**config.mk**
```make
export PLATFORM = ihp-sg13g2
export DESIGN_NAME = sound_gen
export DESIGN_NICKNAME = d
export VERILOG_FILES = /design/src/rtl/sound_gen.sv
export SDC_FILE = /design/constraint.sdc
export NUM_CORES = 1
export LEC_CHECK = 0
export ABC_CLOCK_PERIOD_IN_PS = 1350
export BUFFER_PORTS_ARGS = -buffer_cell sg13g2_buf_4
export CORE_MARGIN = 25
export CORE_UTILIZATION = 55
export CTS_CLUSTER_DIAMETER = 100
export CTS_CLUSTER_SIZE = 5
export DETAILED_ROUTE_END_ITERATION = 12
export GPL_TIMING_DRIVEN = 0
export PLACE_DENSITY = 0.79
export SYNTH_ARGS = -nofsm -noshare
export SYNTH_HDL_FRONTEND = slang
export SYNTH_SLANG_ARGS = --single-unit
```
**constraint.sdc**
```tcl
create_clock -name clk -period 1.35 [get_ports clk]
set_clock_uncertainty 0.1 [all_clocks]
set_input_delay 0.0675 -clock clk [delete_from_list [all_inputs] [get_ports clk]]
set_output_delay 0.0675 -clock clk [all_outputs]
set_load 0.02 [all_outputs]
```
**src/rtl/sound_gen.sv**
```systemverilog
// Tone generator: plays one of four square-wave tones for a fixed number of ticks.
// Retrigger restarts the tone; completion emits a one-cycle done pulse.
module sound_gen #(
    parameter int HP0      = 56818,
    parameter int HP1      = 113636,
    parameter int HP2      = 75838,
    parameter int HP3      = 28409,
    parameter int DUR0     = 100,
    parameter int DUR1     = 100,
    parameter int DUR2     = 250,
    parameter int DUR3     = 500,
    parameter int TICK_DIV = 50000,
    parameter int HP_W     = 18,
    parameter int DUR_W    = 10
) (
    input  logic       clk,
    input  logic       rst,
    input  logic       trig,
    input  logic [1:0] sel,
    input  logic       mute,
    output logic       speaker,
    output logic       busy,
    output logic       done
);

    localparam int TICK_W = (TICK_DIV > 1) ? $clog2(TICK_DIV) : 1;
    localparam logic [TICK_W-1:0] TICK_M1 = TICK_W'(TICK_DIV - 1);

    typedef enum logic {
        IDLE = 1'b0,
        PLAY = 1'b1
    } state_t;

    state_t              state_r, state_s;
    logic [1:0]          sel_r, sel_s;
    logic [HP_W-1:0]     hp_cnt_r, hp_cnt_s;
    logic [TICK_W-1:0]   tick_cnt_r, tick_cnt_s;
    logic [DUR_W-1:0]    dur_cnt_r, dur_cnt_s;
    logic                tone_r, tone_s;
    logic                busy_r, busy_s;
    logic                done_r, done_s;

    function automatic logic [HP_W-1:0] hp_last(input logic [1:0] s);
        logic [HP_W-1:0] v;
        case (s)
            2'd0:    v = HP_W'(HP0 - 1);
            2'd1:    v = HP_W'(HP1 - 1);
            2'd2:    v = HP_W'(HP2 - 1);
            2'd3:    v = HP_W'(HP3 - 1);
            default: v = HP_W'(HP0 - 1);
        endcase
        return v;
    endfunction

    function automatic logic [DUR_W-1:0] dur_last(input logic [1:0] s);
        logic [DUR_W-1:0] v;
        case (s)
            2'd0:    v = DUR_W'(DUR0 - 1);
            2'd1:    v = DUR_W'(DUR1 - 1);
            2'd2:    v = DUR_W'(DUR2 - 1);
            2'd3:    v = DUR_W'(DUR3 - 1);
            default: v = DUR_W'(DUR0 - 1);
        endcase
        return v;
    endfunction

    // Next-state and next-value logic for the IDLE/PLAY machine and its counters.
    always_comb begin
        state_s    = state_r;
        sel_s      = sel_r;
        hp_cnt_s   = HP_W'(1'b0);
        tick_cnt_s = TICK_W'(1'b0);
        dur_cnt_s  = DUR_W'(1'b0);
        tone_s     = 1'b0;
        busy_s     = 1'b0;
        done_s     = 1'b0;
        case (state_r)
            IDLE: begin
                if (trig) begin
                    sel_s   = sel;
                    state_s = PLAY;
                    busy_s  = 1'b1;
                end else begin
                    state_s = IDLE;
                end
            end
            PLAY: begin
                busy_s = 1'b1;
                if (trig) begin
                    // Retrigger wins over a coincident natural completion.
                    sel_s   = sel;
                    state_s = PLAY;
                end else begin
                    if (hp_cnt_r == hp_last(sel_r)) begin
                        hp_cnt_s = HP_W'(1'b0);
                        tone_s   = ~tone_r;
                    end else begin
                        hp_cnt_s = hp_cnt_r + HP_W'(1'b1);
                        tone_s   = tone_r;
                    end
                    if (tick_cnt_r == TICK_M1) begin
                        tick_cnt_s = TICK_W'(1'b0);
                        if (dur_cnt_r == dur_last(sel_r)) begin
                            state_s  = IDLE;
                            hp_cnt_s = HP_W'(1'b0);
                            tone_s   = 1'b0;
                            busy_s   = 1'b0;
                            done_s   = 1'b1;
                        end else begin
                            dur_cnt_s = dur_cnt_r + DUR_W'(1'b1);
                        end
                    end else begin
                        tick_cnt_s = tick_cnt_r + TICK_W'(1'b1);
                        dur_cnt_s  = dur_cnt_r;
                    end
                end
            end
            default: begin
                state_s = IDLE;
                sel_s   = 2'd0;
            end
        endcase
    end

    // State, counter and output registers.
    always_ff @(posedge clk or posedge rst) begin
        if (rst) begin
            state_r    <= IDLE;
            sel_r      <= 2'd0;
            hp_cnt_r   <= HP_W'(1'b0);
            tick_cnt_r <= TICK_W'(1'b0);
            dur_cnt_r  <= DUR_W'(1'b0);
            tone_r     <= 1'b0;
            busy_r     <= 1'b0;
            done_r     <= 1'b0;
        end else begin
            state_r    <= state_s;
            sel_r      <= sel_s;
            hp_cnt_r   <= hp_cnt_s;
            tick_cnt_r <= tick_cnt_s;
            dur_cnt_r  <= dur_cnt_s;
            tone_r     <= tone_s;
            busy_r     <= busy_s;
            done_r     <= done_s;
        end
    end

    assign speaker = tone_r & ~mute;
    assign busy    = busy_r;
    assign done    = done_r;

endmodule

```
==> results of run 1 <==
==> power breakdown <==
| part | internal, mW | switching (mW) |
|---|---|---|
| Combinational | 0.0865 | 0.0789 |
| Clock | 0.261 | 0.323 |
| Sequential | 1.98 | 0.0157 |
==> metrics by stage <==
step	TNS, ps	instance area, um2	setup slack (ps)
6_report	-1410	5980	-88.6
3_3_place_gp	-13410	4900	-251
2_1_floorplan	0	4780	51.8
3_5_place_dp	-9230	5020	-612
4_1_cts	-39.1	5820	-14.0
5_1_grt	-2840	5980	-157
==> timing repair <==
| action | 4_1_cts | 5_1_grt |
|---|---|---|
| gates resized for setup | 49 | 22 |
| hold buffers | 5 | 0 |
| pin swaps | 17 | 26 |
| setup buffers | 32 | 12 |
| hold endpoints to repair | 3 | 0 |
| endpoints found under the setup margin | 35 | 40 |
==> cell type report <==
cell class                      count  area [um2]  share of cell area (%)
Buffer                              7         131                    2.19
Timing Repair Buffer               69         835                    14.0
Inverter                           14        78.0                    1.31
Multi-Input combinational cell    212        2340                    39.1
Clock buffer                        9         131                    2.19
Clock inverter                      7        38.1                   0.637
Sequential cell                    49        2430                    40.7
==> worst max-delay path, delay by kind of cell, from the launching register on <==
kind | cells | cell delay [ps]
AND/OR/NAND/NOR | 4 | 410
AO/OA/AOI/OAI | 1 | 180
flip-flops | 1 | 190
buffers and inverters | 5 | 430
==> synthesized netlist by cell type, drive strengths merged <==
master	number	area, um2
a21o	3	38.1
a21oi	15	136
a221oi	1	14.5
a22oi	4	43.4
and2	3	29.0
and3	1	12.7
and4	1	14.5
buf	8	122
dfrbpq	49	2400
inv	14	76.2
mux2	2	36.3
nand2	23	171
nand2b	4	36.3
nand3	22	200
nand3b	2	25.4
nand4	15	163
nor2	35	258
nor2b	7	63.5
nor3	23	245
nor4	8	109
o21ai	5	45.4
or2	1	9.07
or4	2	29.0
xnor2	16	232
xor2	19	276
==> registers in the layout, summed over array words and instances, names as in the netlist <==
name	cells
dur_cnt_r	10
sel_r	2
busy	1
hp_cnt_r	18
tone_r	1
done	1
tick_cnt_r	16
==> path summary, 6_finish.rpt <==
check | from | end | slack, ps | cells after the start
worst max-delay path | sel_r[1]$_DFFE_PP0P_ | hp_cnt_r[14]$_DFF_PP0_ | -90 | 10
worst min-delay path | rst | dur_cnt_r[7]$_DFFE_PP0P_ | 140 | 3
worst max register to register | sel_r[1]$_DFFE_PP0P_ | hp_cnt_r[14]$_DFF_PP0_ | -90 | 10
worst min register to register | tick_cnt_r[0]$_DFF_PP0_ | tick_cnt_r[0]$_DFF_PP0_ | 190 | 1
max in group asynchronous | rst | hp_cnt_r[9]$_DFF_PP0_ | 710 | 4
min in group clk | tick_cnt_r[0]$_DFF_PP0_ | tick_cnt_r[0]$_DFF_PP0_ | 190 | 1
==> kinds of logic after synthesis <==
logic type      after synthesis
compound gates               28
xor+xnor                     35
buf+inv                      22
flops                        49
mux                           2
simple gates                147
==> per-layer routing <==
layer   track usage [%]  share of wire [%]  vias up
Metal5                0                  0        -
Metal4            0.781                8.6        2
Metal3             9.55                 41      107
Metal1                -                  -     1187
Metal2             16.8                 51     1083
==> flow_summary.ini, run 1 <==
[floorplanning]
die_area_um2 = 20500
taps = 0
pin_count = 9
row_count = 24
fp.dieH_um = 143
core_region_area_um2 = 8400
die-width_um = 143
initial_cell_density_of_the_core_pct = 56.9

[logic_synthesis]
synthMuxAreaShare_pct = 0.758
synth_seq_cells = 49
yosys_warnings = 1
synthXorXnorAreaFrac_pct = 10.6
synth_compound_area_share_pct = 5.80
post_synth_inst_count = 283
post_synth.cell_area_avg_um2 = 16.9
synth.lib_cells_used.distinct = 32
synth_seq_area_share_pct = 50.2
synthSimpleGateAreaFrac_pct = 28.5
netlist_area_um2 = 4780
dominant_combinational_cell_family_by_area_after_synthesis = simple AND/OR/NAND/NOR gates
synthesized_nets = 289

[sta]
post_route_fraction_of_the_period_consumed_by_the_critical_path_pct = 107
max_slew.worst_pin.slew_ps = 236
final_number_of_max_transition_violations = 0
timing.final.crit_period_ps = 1440
setup_ws_ps = -88.6
fmax_mhz = 695
slew-limit-headroom_pct = 90.6
fin_worst_hold_slack_ps = 137
final-hold-violation-count = 0
fanout_violations = 0
grt_setup_unrepaired = yes
timing.final.setup_violations = 18

[global_routing]
grt_pass1_wl_mm = 15.1
grtUsageTotal_pct = 6.55
grt_pass1_vias = 2431
number_of_antenna_violations_at_the_first_check_in_global_routing = 0
globalRouteOverflowTotal = 0
grt_max_degree = 9

[placed_design]
gp_congestion = 0.462
numPlacedInstances = 307
port_buffers = 8
dp_hpwl_mm = 5.75

[critical_path]
worst-setup-path-type = reg -> reg
cp.arrival_ps = 1460
worst_setup_path_end_kind = flop
cell_with_the_largest_stage_delay_on_the_worst_path = sg13g2_dfrbpq_2
critical_path.cell_chain = buf_4 > buf_8 > nor2b_1 > nand4_1 > a22oi_1 > inv_2 > nor3_2 > buf_8 > buf_16 > nor3_2
largest_fanout_of_any_net_on_the_critical_path = 8
crit_path_max_incr_delay_ps = 190
startpoint_type = flop
worst-endpoint-required_ps = 1370

[route]
firstDrtPassIters = 4
wl_mm = 9.26
drt_drc_violations_left = 0
wire_length_on_metal3_mm = 3.78
post_drt_wl_per_cell_um = 25.2
viasPerCell = 6.48
drt_first_iter_violations = 239
wl_metal4_um = 798
metal2_wirelength_mm = 4.68
num_vias = 2379
antenna_violating_nets_post_route = 0

[layout]
layout_commonest_cell = sg13g2_buf_1
mostFrequentLayoutCells = sg13g2_buf_1 (44), sg13g2_nor2_1 (32), sg13g2_dfrbpq_1 (32), sg13g2_nand3_1 (22), sg13g2_buf_4 (21)
layoutNonFillerInstCount = 367
post_route_cells_drive_above_1_share_pct = 23.7
area_growth_syn_to_layout_pct = 25.0
nets = 368
layout.filler_cells = 373
antenna-diode-count = 0
final_design_utilization_pct = 71.1

[clocking]
cts_max_path_buffers = 2
clockRootBuffer = sg13g2_buf_4
tritoncts.num_buffers = 9
clk-insertion-delay-late_ps = 230
clkTransAtPathRegs_ps = 50
htree_levels = 3
tritoncts = done
cts_num_sinks = 49

[status]
violated_checks = negative setup slack
status = finished, violations left

[pwr]
ir_worst_vdd_v = 0.00367
cellLeakagePower_nw = 192
power_density_nw_per_um2 = 459
p_total_mw = 2.74

[job]
timing.max_cap.violations = 0

[hold_path]
worstHoldPathType = in -> async
(Power assumes the default switching activity.)
==> run 2: changes to the inputs <==
CORE_UTILIZATION = 40   (was 55)
PLACE_DENSITY = 0.61   (was 0.79)
==> run 2 against run 1 <==
The run still ends with negative setup slack unresolved. Worst setup slack improved by 74 ps. Cell area rose by 0.30%. Clock power rose by 3.4%. Core utilization fell by 19 points. Via count fell by 2.5%. Global-route usage fell by 1.8 points.
==> flow_summary.ini, run 2 (synthesis results as in run 1) <==
[floorplanning]
die-width_um = 159
pin_count = 9
core_region_area_um2 = 11500
fp.dieH_um = 159
initial_cell_density_of_the_core_pct = 41.7
row_count = 28
die_area_um2 = 25400
taps = 0

[clocking]
cts_max_path_buffers = 2
tritoncts = done
clk-insertion-delay-late_ps = 240
htree_levels = 3
clkTransAtPathRegs_ps = 50
tritoncts.num_buffers = 9
clockRootBuffer = sg13g2_buf_4
cts_num_sinks = 49

[sta]
slew-limit-headroom_pct = 90.2
timing.final.crit_period_ps = 1370
final-hold-violation-count = 0
grt_setup_unrepaired = yes
timing.final.setup_violations = 8
fmax_mhz = 733
max_slew.worst_pin.slew_ps = 246
post_route_fraction_of_the_period_consumed_by_the_critical_path_pct = 101
final_number_of_max_transition_violations = 0
setup_ws_ps = -15.0
fin_worst_hold_slack_ps = 167
fanout_violations = 0

[global_routing]
number_of_antenna_violations_at_the_first_check_in_global_routing = 0
grt_pass1_wl_mm = 14.1
grt_pass1_vias = 2254
globalRouteOverflowTotal = 0
grt_max_degree = 9
grtUsageTotal_pct = 4.76

[layout]
largest-register = hp_cnt_r
layout.filler_cells = 667
antenna-diode-count = 0
layout_commonest_cell = sg13g2_buf_1
ff_latch_area_um2 = 2430
multi_input_area_um2 = 2360
largest_register_ffs = 18
mostFrequentLayoutCells = sg13g2_buf_1 (48), sg13g2_nor2_1 (33), sg13g2_dfrbpq_1 (31), sg13g2_nand3_1 (22), sg13g2_buf_4 (22)
area_growth_syn_to_layout_pct = 25.3
largestRegisters = hp_cnt_r x18, tick_cnt_r x16, dur_cnt_r x10
nets = 372
layoutNonFillerInstCount = 371
post_route_cells_drive_above_1_share_pct = 24.5
final_design_utilization_pct = 52.2
postLayoutCellArea_um2 = 6000

[status]
violated_checks = negative setup slack
status = finished, violations left

[route]
wl_metal4_um = 163
drt_drc_violations_left = 0
wire_length_on_metal3_mm = 3.90
wl_mm = 9.12
firstDrtPassIters = 4
metal2_wirelength_mm = 5.06
drt_first_iter_violations = 149
viasPerCell = 6.25
post_drt_wl_per_cell_um = 24.6
antenna_violating_nets_post_route = 0
num_vias = 2319

[critical_path]
critical_path.cell_chain = buf_4 > buf_8 > nor2b_1 > nand4_1 > a22oi_1 > inv_1 > nor3_2 > buf_4 > buf_16 > nor3_2
cp.arrival_ps = 1390
critical_path_buffers_and_inverters = 5
cp_top_family = buffers and inverters
crit_path_max_incr_delay_ps = 190
worst-endpoint-required_ps = 1380
worst_setup_path_end_kind = flop
crit-reg2reg-capture = hp_cnt_r[10]$_DFF_PP0_
largest_fanout_of_any_net_on_the_critical_path = 8
worst-setup-path-type = reg -> reg
startpoint_type = flop
worst_r2r_startpoint = sel_r[1]$_DFFE_PP0P_
cell_with_the_largest_stage_delay_on_the_worst_path = sg13g2_dfrbpq_2
setup.reg_to_reg.worst_slack_ps = -20
ff2ff_path_depth = 10

[placed_design]
dp_hpwl_mm = 5.86
gp_congestion = 0.462
port_buffers = 8
numPlacedInstances = 307
placement.cell_area_um2 = 5020

[job]
timing.max_cap.violations = 0

[hold_path]
worstHoldPathType = in -> async

[pwr]
ir_worst_vdd_v = 0.00400
power_density_nw_per_um2 = 462
cellLeakagePower_nw = 369
run 2: cell types whose count changed in the layout (fill, tap and decap cells not counted), sizes merged:
cell | before | now
buf | 81 | 85
run 2: worst max path at each step:
stage / to / depth (start not counted) / startpoint / slack, ps
floorplan: hp_cnt_r[10]$_DFF_PP0_ / 6 / hp_cnt_r[0]$_DFF_PP0_ / 50
global placement: dur_cnt_r[2]$_DFFE_PP0P_ / 2 / rst / -310
detailed placement: hp_cnt_r[16]$_DFF_PP0_ / 10 / sel_r[0]$_DFFE_PP0P_ / -560
CTS: hp_cnt_r[10]$_DFF_PP0_ / 10 / tick_cnt_r[4]$_DFF_PP0_ / -4
global route: hp_cnt_r[10]$_DFF_PP0_ / 10 / sel_r[0]$_DFFE_PP0P_ / -90
finish: hp_cnt_r[10]$_DFF_PP0_ / 10 / sel_r[1]$_DFFE_PP0P_ / -20
run 2: power by group:
group	switching [mW]	internal [mW]	total, mW
Sequential	0.0153	1.98	1.99
Combinational	0.0852	0.0877	0.173
Clock	0.342	0.262	0.604
Total	0.442	2.33	2.77
run 2: what timing repair did:
action / in CTS / in global routing
pin swaps: 13 / 32
setup endpoints to repair: 34 / 36
cloned: 0 / 0
hold buffers: 5 / 0
hold endpoints to repair: 3 / 0
resized for setup: 41 / 33
setup buffers: 25 / 24
run 2: tightest hold or removal path: cells and delay by family:
| kind | cells | cell delay, ps |
|---|---|---|
| buf+inv | 3 | 290 |
run 2: layout make-up:
type	count	share of cell area, %
buffer	7	2.03
clock buffer	9	2.18
clock inverter	7	0.635
sequential	49	40.6
multi-input combinational	212	39.4
timing repair buffer	73	13.9
inverter	14	1.27
run 2: metal layers:
metal	vias up	share of wire [%]	global-route usage [%]
Metal5	-	0	0
Metal4	0	1.8	0
Metal3	37	43	7.32
Metal2	1087	55	12.3
Metal1	1195	-	-
run 2: per-stage QoR:
stage	total power, mW	setup slack [ps]	TNS, ps
after global placement	2.12	-313	-16930
after global routing	2.85	-88.3	-1410
final	2.77	-15.0	-101
after floorplan	2.08	51.8	0
after CTS	2.75	-4.33	-8.53
after detailed placement	2.13	-556	-8650
